[config.mk]
export PLATFORM = ihp-sg13g2
export DESIGN_NAME = mmio_io_hub
export DESIGN_NICKNAME = d
export VERILOG_FILES = /design/src/rtl/mmio_io_hub.sv
export SDC_FILE = /design/constraint.sdc
export NUM_CORES = 1
export LEC_CHECK = 0
export ABC_AREA = 0
export CAP_MARGIN = 20
export CORE_MARGIN = 18
export CORE_UTILIZATION = 65
export DETAILED_ROUTE_END_ITERATION = 12
export DONT_BUFFER_PORTS = 1
export PLACE_DENSITY = 0.91
export RECOVER_POWER = 25
export SYNTH_ARGS = -nofsm -noshare
export SYNTH_HDL_FRONTEND = slang
export SYNTH_HIERARCHICAL = 1
export SYNTH_SLANG_ARGS = --single-unit
[constraint.sdc]
create_clock -name clk -period 2.7 [get_ports clk]
set_input_delay 0.135 -clock clk [delete_from_list [all_inputs] [get_ports clk]]
set_output_delay 0.135 -clock clk [all_outputs]
set_load 0.05 [all_outputs]
[src/rtl/mmio_io_hub.sv]
// Memory-mapped I/O hub: NUM_SPRITES sprite position registers plus a FIFO-buffered
// keyboard scan-code channel with status, control, sticky overflow and flush.

module mmio_sprite_reg #(
  parameter int W = 10
) (
  input  logic         clk,
  input  logic         reset,
  input  logic         we,
  input  logic [W-1:0] d,
  output logic [W-1:0] q
);
  always_ff @(posedge clk or negedge reset)
    if (!reset)  q <= '0;
    else if (we) q <= d;
endmodule

module mmio_io_hub #(
  parameter int                DATA_W      = 32,
  parameter logic [DATA_W-1:0] BASE_ADDR   = 'h0000_0400,
  parameter int                NUM_SPRITES = 4,
  parameter int                SPRITE_W    = 10,
  parameter int                FIFO_DEPTH  = 8
) (
  input  logic                            clk,
  input  logic                            reset,
  input  logic [DATA_W-1:0]               bus_addr,
  input  logic [DATA_W-1:0]               bus_wdata,
  input  logic                            bus_we,
  input  logic                            bus_re,
  output logic [DATA_W-1:0]               bus_rdata,
  output logic                            hit,
  input  logic [7:0]                      scan_code,
  input  logic                            scan_ready,
  output logic [NUM_SPRITES*SPRITE_W-1:0] sprite_pos,
  output logic                            key_avail,
  output logic [$clog2(FIFO_DEPTH):0]     fifo_count
);
  localparam int AW = $clog2(FIFO_DEPTH);
  localparam int CW = AW + 1;
  localparam logic [DATA_W-1:0] WIN_BYTES = DATA_W'(16 + 4 * NUM_SPRITES);

  typedef struct packed {
    logic       key_data;
    logic       key_status;
    logic       ctrl;
    logic       sprite;
    logic [3:0] idx;
  } dec_t;

  dec_t              dec;
  logic [DATA_W-1:0] off, wo;

  // Word 3 (offset 0xC) is a hole in the map and does not claim the bus.
  always_comb begin
    dec = '0;
    off = bus_addr - BASE_ADDR;
    wo  = off >> 2;
    if (off < WIN_BYTES) begin
      if (wo == DATA_W'(0))      dec.key_data   = 1'b1;
      else if (wo == DATA_W'(1)) dec.key_status = 1'b1;
      else if (wo == DATA_W'(2)) dec.ctrl       = 1'b1;
      else if (wo >= DATA_W'(4)) begin
        dec.sprite = 1'b1;
        dec.idx    = 4'(wo - DATA_W'(4));
      end
    end
  end

  assign hit = dec.key_data | dec.key_status | dec.ctrl | dec.sprite;

  logic wr, rd;
  assign wr = bus_we & hit;
  assign rd = bus_re & hit;

  // Sprite registers
  for (genvar i = 0; i < NUM_SPRITES; i++) begin : g_spr
    mmio_sprite_reg #(.W(SPRITE_W)) u_spr (
      .clk   (clk),
      .reset (reset),
      .we    (wr & dec.sprite & (dec.idx == 4'(i))),
      .d     (bus_wdata[SPRITE_W-1:0]),
      .q     (sprite_pos[i*SPRITE_W +: SPRITE_W])
    );
  end

  // Scan-code FIFO
  logic [7:0]    mem [FIFO_DEPTH];
  logic [AW-1:0] wr_ptr, rd_ptr;
  logic [CW-1:0] count;
  logic          ovf, en, sr_q;
  logic          empty, full, flush, push_req, pop, do_push, ovf_set, ovf_clr;

  assign empty    = (count == '0);
  assign full     = (count == CW'(FIFO_DEPTH));
  assign flush    = wr & dec.ctrl & bus_wdata[1];
  assign push_req = scan_ready & ~sr_q & en;
  assign pop      = rd & dec.key_data & ~empty & ~flush;
  // A same-cycle pop frees the slot, so a push into a full FIFO is accepted then.
  assign do_push  = push_req & (~full | pop) & ~flush;
  assign ovf_set  = push_req & full & ~pop & ~flush;
  assign ovf_clr  = wr & dec.key_status & bus_wdata[1];

  always_ff @(posedge clk or negedge reset) begin
    if (!reset) begin
      wr_ptr <= '0;
      rd_ptr <= '0;
      count  <= '0;
      ovf    <= 1'b0;
      en     <= 1'b1;
      sr_q   <= 1'b0;
    end else begin
      sr_q <= scan_ready;
      if (wr & dec.ctrl) en <= bus_wdata[0];
      if (ovf_set)       ovf <= 1'b1;
      else if (ovf_clr)  ovf <= 1'b0;
      if (flush) begin
        wr_ptr <= '0;
        rd_ptr <= '0;
        count  <= '0;
      end else begin
        if (do_push) wr_ptr <= wr_ptr + AW'(1);
        if (pop)     rd_ptr <= rd_ptr + AW'(1);
        case ({do_push, pop})
          2'b10:   count <= count + CW'(1);
          2'b01:   count <= count - CW'(1);
          default: count <= count;
        endcase
      end
    end
  end

  always_ff @(posedge clk)
    if (do_push) mem[wr_ptr] <= scan_code;

  assign key_avail  = ~empty;
  assign fifo_count = count;

  // Read mux; the address decode already implies hit.
  always_comb begin
    bus_rdata = '0;
    if (bus_re) begin
      if (dec.key_data && !empty) bus_rdata = DATA_W'(mem[rd_ptr]);
      if (dec.key_status) begin
        bus_rdata[0]    = ~empty;
        bus_rdata[1]    = ovf;
        bus_rdata[15:8] = 8'(count);
      end
      if (dec.ctrl) bus_rdata[0] = en;
      if (dec.sprite)
        for (int i = 0; i < NUM_SPRITES; i++)
          if (dec.idx == 4'(i)) bus_rdata = DATA_W'(sprite_pos[i*SPRITE_W +: SPRITE_W]);
    end
  end

  logic unused_wdata;
  assign unused_wdata = ^bus_wdata;
endmodule

==> reports/metrics.yaml, run 1 <==
overflow: 0
antenna_found_initial: 0
placed_area_sq_mm: 0.0109
ys_top_cells_by_area: "dfrbpq_1, mux2_1, mux4_1"
muxShareOfSynthArea_pct: 28.5
grtUsageTotal_pct: 11.6
tritoncts: "built"
taps: 0
violations: "max-fanout violations"
irDropWorstVdd_mv: 4.06
rsz0062_at_grt: "false"
grt_pass1_vias: 4261
crit_buf_inv: 2
ys_seq_area_share_pct: 52.8
seqPwrFrac_pct: 59.5
cts_buffers: 49
clock-sinks: 117
wl_metal4_um: 2510
max_stage_delay_ps: 410
arrival_ps: 2320
worst_skew_pair.late_latency_ps: 430
setup_tns_ps: 0
route.metal3.wl_um: 9910
min_from: "bus_we"
drtIter0Drc: 558
path_common_cell: "nor4_1"
gp_congestion: 0.471
ys_ff_latch: 117
cp_top_family: "simple AND/OR/NAND/NOR gates"
num_antenna_cells: 0
hpwl_um: 15000
setup_violations: 0
crit_chain: "nor4_1 > nor4_1 > and4_1 > buf_1 > a22oi_1 > inv_1"
antenna_left: 0
slew_headroom_pct: 70.7
grt_pass1_wl_um: 34800
wl_per_cell_um: 42.2
grt_max_degree: 54
fp.dieH_um: 165
critPathCaptureType: "output port"
post-cts-setup-buffers: 0
synth_top_area_share_pct: 52.8
fp.dieW_um: 165
final_layout_size_suffix_gt1_share_pct: 9.02
finalHoldViolCount: 0
critPathSlowestCell: "dfrbpq_1"
cts_root_buffer: "buf_4"
nFillCells: 533
rows: 33
coreArea_sq_mm: 0.0160
r2r_start: "fifo_count[1]"
drt-vias-per-instance: 7.41
finClkSkew_ps: 9.37
vias: 4437
crit_path_start: "fifo_count[1]"
clk_pin_slew_ps: 40
worstMarginPinSlew_ps: 734
avgSynthCellArea_sq_um: 24.0
numPortBuffers: 0
clockBufferDepth: 3
synth-xor-area-share_pct: 1.20
ys_types: 31
p_sw_share_pct: 20.8
net-switching-power_w: 0.00114
wl_metal2_um: 12700
pwr-share-clk_pct: 26.6
htreeDepth: 5
clock.fmax_mhz: 408
cp.required_ps: 2570
synth_simple_gate_area_share_pct: 8.03
yosysTopAreaCell: "dfrbpq_1"
syn_area_sq_mm: 0.0109
startpoint_type: "register"
synth_compound_area_share_pct: 1.92
slew_viol_final: 0
drcViolationCount: 0
yosys_warnings: 7
layout.nets: 667
critPathKind: "register to output port"
synth_cells: 453
status: "finished, violations left"
initial_core_util_pct: 67.6
drv_fanout: 1
drtPass1Iterations: 5
synth_comb_area_leader: "multiplexers"
powerDensity_mw_per_mm2: 445
cts_resized: 0
worstPathMaxFanout: 8
ioPinCount: 155
internal_power_w: 0.00436
wl_um: 25300
pwr-share-comb_pct: 13.9
design_area_sq_mm: 0.0124
hp-class: "input port to register"
cap_violations: 0
finalWorstPathRequiredPeriod_ps: 2450
die_area_sq_mm: 0.0273
syn_to_final_growth_pct: 14.0
fin_crit_sh_pct: 90.9
power.leakage_nw: 332
[cell usage after synthesis]
library cell / n
dfrbpq_1: 117
mux2_1: 116
buf_1: 39
mux4_1: 26
nor2_1: 18
inv_1: 17
nand2_1: 10
nor3_1: 10
a22oi_1: 9
buf_4: 9
nand3_1: 9
nor4_1: 8
nand4_1: 7
nor2b_1: 5
nor4_2: 5
xor2_1: 5
a21oi_1: 4
and2_1: 4
buf_16: 4
buf_8: 4
nand2b_1: 4
o21ai_1: 4
xnor2_1: 4
a21o_1: 3
and3_1: 3
and4_1: 2
buf_2: 2
or4_1: 2
or2_1: 1
tiehi: 1
tielo: 1
[cells by family (layout without fill, tap and decap cells)]
kind of cell	Yosys count	after routing
XOR/XNOR	9	9
AO/OA/AOI/OAI	20	20
multiplexers	142	142
buffers and inverters	75	139
other	2	84
flip-flops	117	117
AND/OR/NAND/NOR	88	88
[path summary, 6_finish.rpt]
path                                       end  slack (ps)  cells past startpoint
min                                        ovf          50                      3
min reg2reg                          mem[6][5]         320                      1
max in group asynchronous  g_spr[3].u_spr/q[5]        1910                      3
max                               bus_rdata[3]         250                      6
max reg2reg                          mem[4][1]         280                      7
min in group asynchronous  g_spr[0].u_spr/q[1]         430                      2
[flip-flops by register name, indices dropped and copies added (netlist names)]
register       count
g_spr.u_spr/q     40
mem               64
en                 1
wr_ptr             3
sr_q               1
rd_ptr             3
fifo_count         4
ovf                1
[placed cells by master (no fill, tap or decap), drive strengths merged, types with 4 or more instances in the layout]
cell type	count
dlygate4sd3	29
nand2b	4
mux4	26
nand2	10
nor2	18
xor2	5
nor3	10
tiehi	64
mux2	116
nand3	9
nor2b	5
nor4	13
a22oi	9
tielo	20
o21ai	4
dfrbpq	117
inv	28
xnor2	4
a21oi	4
nand4	7
and2	4
buf	82
[tightest hold or removal path, delay by kind of cell]
kind	cells	cell delay, ps
AND/OR/NAND/NOR	2	170
AO/OA/AOI/OAI	1	110
[final cells by class]
class                           count  area, sq um  area share [%]
Clock buffer                       49          856            6.92
Tie cell                           84          610            4.93
Multi-Input combinational cell    259         4310            34.8
Timing Repair Buffer               62          713            5.76
Inverter                           17         92.5           0.748
Sequential cell                   117         5730            46.3
Clock inverter                     11         59.9           0.484
[metrics by stage]
stage	worst slack (ps)	util (%)	power, W	instances	hold slack, ps
after global placement	545	68.0	0.00391	501	168
after global routing	115	77.1	0.00569	599	34.4
after floorplan	977	-	0.00386	535	167
after detailed placement	482	68.0	0.00397	501	168
after CTS	443	76.7	0.00545	590	0.695
final	247	77.1	0.00550	599	53.5
[per-layer routing]
layer | vias to the layer above | part of all wire, % | GRT usage (%)
Metal5 | - | 0.46 | 0
Metal4 | 19 | 9.9 | 0.758
Metal3 | 328 | 39 | 15.9
Metal2 | 2145 | 50 | 31.7
Metal1 | 1945 | - | -
[repair_timing]
item,4_1_cts,5_1_grt
hold buffers,29,0
hold endpoints to repair,164,0
setup endpoints to repair,0,0
[power groups by stage]
stage | Clock (W) | Combinational, W | Sequential (W)
after global placement | 0 | 0.000649 | 0.00326
after CTS | 0.00145 | 0.000738 | 0.00327
after global routing | 0.00155 | 0.000826 | 0.00331
final | 0.00146 | 0.000766 | 0.00327
after floorplan | 0 | 0.000650 | 0.00321
after detailed placement | 0 | 0.000680 | 0.00329
Note: power is estimated with default switching activity, not from simulation.
==> run 2: changes to the inputs <==
--- a/config.mk
+++ b/config.mk
@@ -8,2 +8,3 @@
 export ABC_AREA = 0
+export ABC_CLOCK_PERIOD_IN_PS = 2700
 export CAP_MARGIN = 20
@@ -11,2 +12,3 @@
 export CORE_UTILIZATION = 65
+export CTS_CLUSTER_SIZE = 7
 export DETAILED_ROUTE_END_ITERATION = 12
--- a/constraint.sdc
+++ b/constraint.sdc
@@ -3,2 +3,2 @@
 set_output_delay 0.135 -clock clk [all_outputs]
-set_load 0.05 [all_outputs]
+set_load 0.01 [all_outputs]
==> run 2 against run 1 <==
Against the previous run: the flow still finishes with violations (max-fanout violations); sequential power about the same; sequential share of layout area increased by 0.089 points; die area unchanged; register-to-register slack improved by 380 ps; global-route usage decreased by 0.28 points; combinational power decreased by 6.9%; cell area decreased by 0.19%; worst hold slack got worse by 7.5 ps; critical path type unchanged; critical endpoint is now bus_rdata[1]; largest power group unchanged.
==> reports/metrics.yaml, run 2 (synthesis results as in run 1) <==
vias: 4279  # -3.6%
hp-class: "input port to register"
antenna_left: 0  # unchanged
status: "finished, violations left"
wl_per_cell_um: 40.7  # -3.6%
clk_pin_slew_ps: 40  # about the same
crit_path_start: "fifo_count[1]"
clock.fmax_mhz: 450  # +10%
min_from: "bus_addr[2]"
numPortBuffers: 0  # unchanged
critPathCapture: "bus_rdata[1]"
largest_reg_flops: 64  # unchanged
rsz0062_at_grt: "false"
gp_congestion: 0.466  # -1.1%
clockBufferDepth: 3  # unchanged
cp.required_ps: 2570  # about the same
clock-sinks: 117  # unchanged
cap_violations: 0  # unchanged
final_common_cell: "dfrbpq_1"
wl_metal2_um: 12100  # -4.8%
htreeDepth: 5  # unchanged
finalHoldViolCount: 0  # unchanged
critPathCaptureType: "output port"
setup_violations: 0  # unchanged
hpwl_um: 14800  # -0.96%
r2r_start: "fifo_count[1]"
irDropWorstVdd_mv: 8.84  # +120%
drt-vias-per-instance: 7.17  # -3.2%
fin_util_pct: 76.9  # -0.15 points
final_layout_size_suffix_gt1_share_pct: 9.05  # +0.030 points
routed.top_layer: "Metal5"
wl_metal4_um: 2300  # -8.5%
grt_pass1_wl_um: 33900  # -2.5%
route.metal3.wl_um: 9780  # -1.3%
grt_pass1_vias: 4213  # -1.1%
critPathKind: "register to output port"
top_register: "mem"
wl_um: 24300  # -3.9%
syn_to_final_growth_pct: 13.8
worstMarginPinSlew_ps: 647  # -86.5 ps
finalWorstPathRequiredPeriod_ps: 2220  # -230 ps
setup_slack_ps: 477  # +230 ps
rrSetupSlack_ps: 660  # +380 ps
slew_viol_final: 0  # unchanged
cts_resized: 0  # unchanged
worstPathMaxFanout: 8  # unchanged
drtIter0Drc: 461  # -17%
fp.dieH_um: 165  # unchanged
drtPass1Iterations: 5  # unchanged
initial_core_util_pct: 67.6  # unchanged
die_area_sq_mm: 0.0273  # unchanged
antenna_found_initial: 0  # unchanged
tritoncts: "built"
finClkSkew_ps: 14.3  # +4.90 ps
final_cell_mix: "dfrbpq_1, mux2_1, tiehi"
drcViolationCount: 0  # unchanged
worst_skew_pair.late_latency_ps: 430  # about the same
fin_crit_sh_pct: 82.3  # -8.5 points
layout.nets: 665  # -0.30%
power.leakage_nw: 335  # +1.0%
r2r_cells: 6  # -1
coreArea_sq_mm: 0.0160  # unchanged
taps: 0  # unchanged
cts_root_buffer: "buf_4"
rows: 33  # unchanged
grt_max_degree: 54  # unchanged
grtUsageTotal_pct: 11.4  # -0.28 points
slew_headroom_pct: 74.2  # +3.5 points
cts_buffers: 49  # unchanged
r2r-end: "mem[2][5]"
startpoint_type: "register"
setup_tns_ps: 0  # unchanged
violations: "max-fanout violations"
powerDensity_mw_per_mm2: 439  # -1.4%
drv_fanout: 1  # unchanged
ioPinCount: 155  # unchanged
overflow: 0  # unchanged
arrival_ps: 2090  # -230 ps
fp.dieW_um: 165  # unchanged
num_antenna_cells: 0  # unchanged
dp_slack_ps: 708  # +226 ps
## run 2: cell types whose count changed in the layout (fill, tap and decap cells not counted)
| cell | previous run | this run |
|---|---|---|
| dlygate4sd3_1 | 29 | 28 |
| buf_1 | 33 | 32 |
## run 2: final cells by class
cell class | instances | area [sq um]
Fill cell | 532 | 3700
Sequential cell | 117 | 5730
Multi-Input combinational cell | 259 | 4310
Timing Repair Buffer | 60 | 689
Inverter | 17 | 92.5
Tie cell | 84 | 610
Clock inverter | 11 | 59.9
Clock buffer | 49 | 856
## run 2: worst max-delay path, stage by stage, from the launching register on
cell and delay, ps:
dfrbpq_1 290, nor4_1 160, nor4_1 230, and4_1 250, buf_1 210, buf_1 260, a22oi_1 130, nand2_1 130
## run 2: power by group
| group | internal (W) | switching [W] | total [W] |
|---|---|---|---|
| clock network | 0.000891 | 0.000577 | 0.00147 |
| registers | 0.00303 | 0.000208 | 0.00324 |
| logic | 0.000441 | 0.000272 | 0.000713 |
## run 2: how the worst min path moves through the flow
stage	to	slack, ps	cells past startpoint
after floorplan	sr_q	170	0
after global placement	sr_q	170	0
after detailed placement	sr_q	170	0
after CTS	wr_ptr[1]	1	4
after global routing	ovf	30	3
final	g_spr[1].u_spr/q[2]	50	3
## run 2: per-layer routing
layer,up-vias,track usage (%)
Metal1,1934,-
Metal2,2036,30.3
Metal3,300,15.6
Metal4,9,1.38
Metal5,-,0
## run 2: timing repair
action	4_1_cts	5_1_grt
hold buffers	28	0
setup buffers	0	0
hold endpoints to repair	164	0
## run 2: per-stage QoR
stage	power [W]	instances	area [sq um]	hold slack, ps
after floorplan	0.00379	535	11400	167
after global placement	0.00384	500	10900	168
after detailed placement	0.00390	500	10900	168
after CTS	0.00536	588	12300	1.37
after global routing	0.00560	597	12300	32.4
final	0.00542	597	12300	45.9
==> run 3: changes to the inputs <==
- ABC_AREA: 0 -> 1
- ABC_CLOCK_PERIOD_IN_PS: 2700 -> 1950
- CORE_UTILIZATION: 65 -> 56
- PLACE_DENSITY: 0.91 -> 0.84
- clock period: 2.7 -> 1.95 ns (I/O delays scaled with it)
==> run 3 against run 2 <==
Against the previous run: the flow still finishes with violations (max-fanout violations); clock power up 130%; die area grew 14%; total power up 62%; clock-buffer cell count unchanged; critical path depth did not move; synthesized cell count grew 58%; register-to-register slack worse by 470 ps; sequential share of layout area is 3.5 points lower; worst hold slack worse by 37 ps; wire length increased by 8.5%.
==> reports/metrics.yaml, run 3 <==
status: "finished, violations left"
violations: "max-fanout violations"
taps: 0  # unchanged
grt_pass1_wl_um: 39400  # +16%
hpwl_um: 18100  # +22%
numPortBuffers: 0  # unchanged
setup_tns_ps: 0  # unchanged
setup_violations: 0  # unchanged
synth-xor-area-share_pct: 0.132  # -1.1 points
fp.dieW_um: 176  # +6.6%
arrival_ps: 1760  # -330 ps
seqPwrFrac_pct: 50.4  # -9.3 points
drtPass1Iterations: 5  # unchanged
max_stage_delay_ps: 260  # -30 ps
synth_compound_area_share_pct: 13.9  # +12 points
grtUsageTotal_pct: 11.1  # -0.26 points
post-cts-setup-buffers: 0  # unchanged
antenna_found_initial: 0  # unchanged
fin_crit_sh_pct: 95.0
final_layout_size_suffix_gt1_share_pct: 9.86  # +0.82 points
cap_violations: 0  # unchanged
ys_seq_area_share_pct: 52.1  # -0.67 points
synth_comb_area_leader: "simple AND/OR/NAND/NOR gates"
cts_root_buffer: "buf_8"
initial_core_util_pct: 57.8  # -9.8 points
pwr-share-comb_pct: 10.4  # -2.8 points
final_cell_mix: "nand2_1, dfrbpq_1, o21ai_1"
slew_viol_final: 0  # unchanged
top_register: "mem"
pwr-share-clk_pct: 39.3  # +12 points
path_common_cell: "a21o_1"
drt-vias-per-instance: 6.43  # -10%
synth_simple_gate_area_share_pct: 25.1  # +17 points
clock.fmax_mhz: 540
cts_buffers: 49  # unchanged
wl_per_cell_um: 29.8  # -27%
synth_cells: 717  # +58%
cp.required_ps: 1850  # -720 ps
rows: 36  # +9.1%
net-switching-power_w: 0.00178  # +68%
critPathCaptureType: "output port"
gp_congestion: 0.571  # +23%
synth_flop_cell: "dfrbpq_1"
synth_common_cells: "nand2_1, dfrbpq_1, o21ai_1"
critPathKind: "register to output port"
die_area_sq_mm: 0.0310  # +14%
ys_ff_latch: 117  # unchanged
drcViolationCount: 0  # unchanged
tritoncts: "built"
coreArea_sq_mm: 0.0190  # +18%
num_antenna_cells: 0  # unchanged
htreeDepth: 5  # unchanged
syn_to_final_growth_pct: 21.4
route.metal3.wl_um: 10800  # +10%
synth_top_area_share_pct: 52.1  # -0.67 points
p_sw_share_pct: 20.3  # +0.78 points
rsz0062_at_grt: "false"
powerDensity_mw_per_mm2: 656  # +50%
min_path_cells: 2  # -1
muxShareOfSynthArea_pct: 1.49  # -27 points
worst_skew_pair.late_latency_ps: 370  # -60 ps
ioPinCount: 155  # unchanged
power.leakage_nw: 458  # +37%
largest_reg_flops: 64  # unchanged
overflow: 0  # unchanged
internal_power_w: 0.00698  # +60%
drtIter0Drc: 440  # -4.6%
finalHoldViolCount: 0  # unchanged
synth.most_common_cell: "nand2_1"
avgSynthCellArea_sq_um: 15.3  # -36%
irDropWorstVdd_mv: 14.4  # +63%
finalWorstPathRequiredPeriod_ps: 1850
clk_pin_slew_ps: 20  # -20 ps
hold_ws_ps: 9.24  # -36.7 ps
ys_top_cells_by_area: "dfrbpq_1, nand2_1, o21ai_1"
antenna_left: 0  # unchanged
slew_headroom_pct: 86.1  # +12 points
final_common_cell: "nand2_1"
finClkSkew_ps: 9.81  # -4.46 ps
yosysTopAreaCell: "dfrbpq_1"
clockBufferDepth: 3  # unchanged
worstMarginPinSlew_ps: 348  # -299 ps
fp.dieH_um: 176  # +6.6%
hp-class: "input port to register"
clock-sinks: 117  # unchanged
worstPathMaxFanout: 8  # unchanged
layout.nets: 950  # +43%
wl_metal2_um: 13700  # +13%
grt_max_degree: 54  # unchanged
ys_types: 33  # +6.5%
yosys_warnings: 7  # unchanged
grt_pass1_vias: 5450  # +29%
wl_metal4_um: 1790  # -22%
startpoint_type: "register"
r2r_cells: 11  # +5
critPathSlowestCell: "dfrbpq_1"
crit_chain: "nand2_1 > inv_1 > buf_1 > a21o_1 > a221oi_1 > a21oi_1 > a21o_1"
wl_um: 26300  # +8.5%
drv_fanout: 1  # unchanged
vias: 5673  # +33%
syn_area_sq_mm: 0.0110  # +1.3%
[run 3: stage by stage]
| step | util, % | cell area [sq um] | total power, W | setup slack (ps) | std cells |
|---|---|---|---|---|---|
| after floorplan | - | 11600 | 0.00502 | 506 | 799 |
| after global placement | 59.8 | 11400 | 0.00516 | 190 | 793 |
| after detailed placement | 59.8 | 11400 | 0.00525 | 76.6 | 793 |
| after CTS | 69.7 | 13300 | 0.00871 | 101 | 873 |
| after global routing | 70.2 | 13300 | 0.00906 | 0.599 | 882 |
| final | 70.2 | 13300 | 0.00876 | 96.8 | 882 |
[run 3: logic make-up (layout without fill, tap and decap cells)]
family | count (synthesis) | in the layout
muxes | 9 | 9
DFF | 117 | 117
buffers and inverters | 92 | 175
xor gates and xnor gates | 1 | 1
and+or+nand+nor | 344 | 344
other | 2 | 84
AOI/OAI and AO/OA | 152 | 152
[run 3: final cells by class]
class | instances | area [sq um]
Clock buffer | 49 | 1500
Sequential cell | 117 | 5730
Clock inverter | 11 | 59.9
Inverter | 45 | 256
Fill cell | 824 | 5670
Multi-Input combinational cell | 506 | 4470
Tie cell | 84 | 610
Timing Repair Buffer | 70 | 706
[run 3: path summary, 6_finish.rpt]
check / startpoint / to / slack (ps)
worst max-delay path: rd_ptr[0] / bus_rdata[2] / 100
worst min register to register: mem[4][2] / mem[4][2] / 290
worst max register to register: fifo_count[0] / mem[0][7] / 190
max in group asynchronous: reset / g_spr[0].u_spr/q[9] / 760
min in group asynchronous: reset / sr_q / 560
worst min-delay path: scan_code[5] / mem[0][5] / 9
[run 3: repair_timing]
action,CTS,global route
endpoints found under the setup margin,0,18
hold buffers,20,0
hold endpoints to repair,115,0
gates resized for setup,0,7
[run 3: worst max-delay path, delay by kind of cell, from the launching register on]
family / cells / cell delay [ps]
AOI/OAI and AO/OA: 4 / 490
buffers and inverters: 2 / 390
DFF: 1 / 260
and+or+nand+nor: 1 / 250
[run 3: power by group through the flow]
stage / registers (W) / clock network [W] / logic [W]
floorplan: 0.00434 / 0 / 0.000684
global placement: 0.00440 / 0 / 0.000760
detailed placement: 0.00443 / 0 / 0.000820
CTS: 0.00441 / 0.00342 / 0.000886
global route: 0.00447 / 0.00357 / 0.00102
finish: 0.00441 / 0.00344 / 0.000910
[run 3: layer usage]
layer | global-route usage [%] | vias up | share of wire, %
Metal3 | 16.1 | 291 | 41
Metal1 | - | 2686 | -
Metal5 | 0 | - | 0.072
Metal4 | 0.760 | 2 | 6.8
Metal2 | 29.2 | 2694 | 52
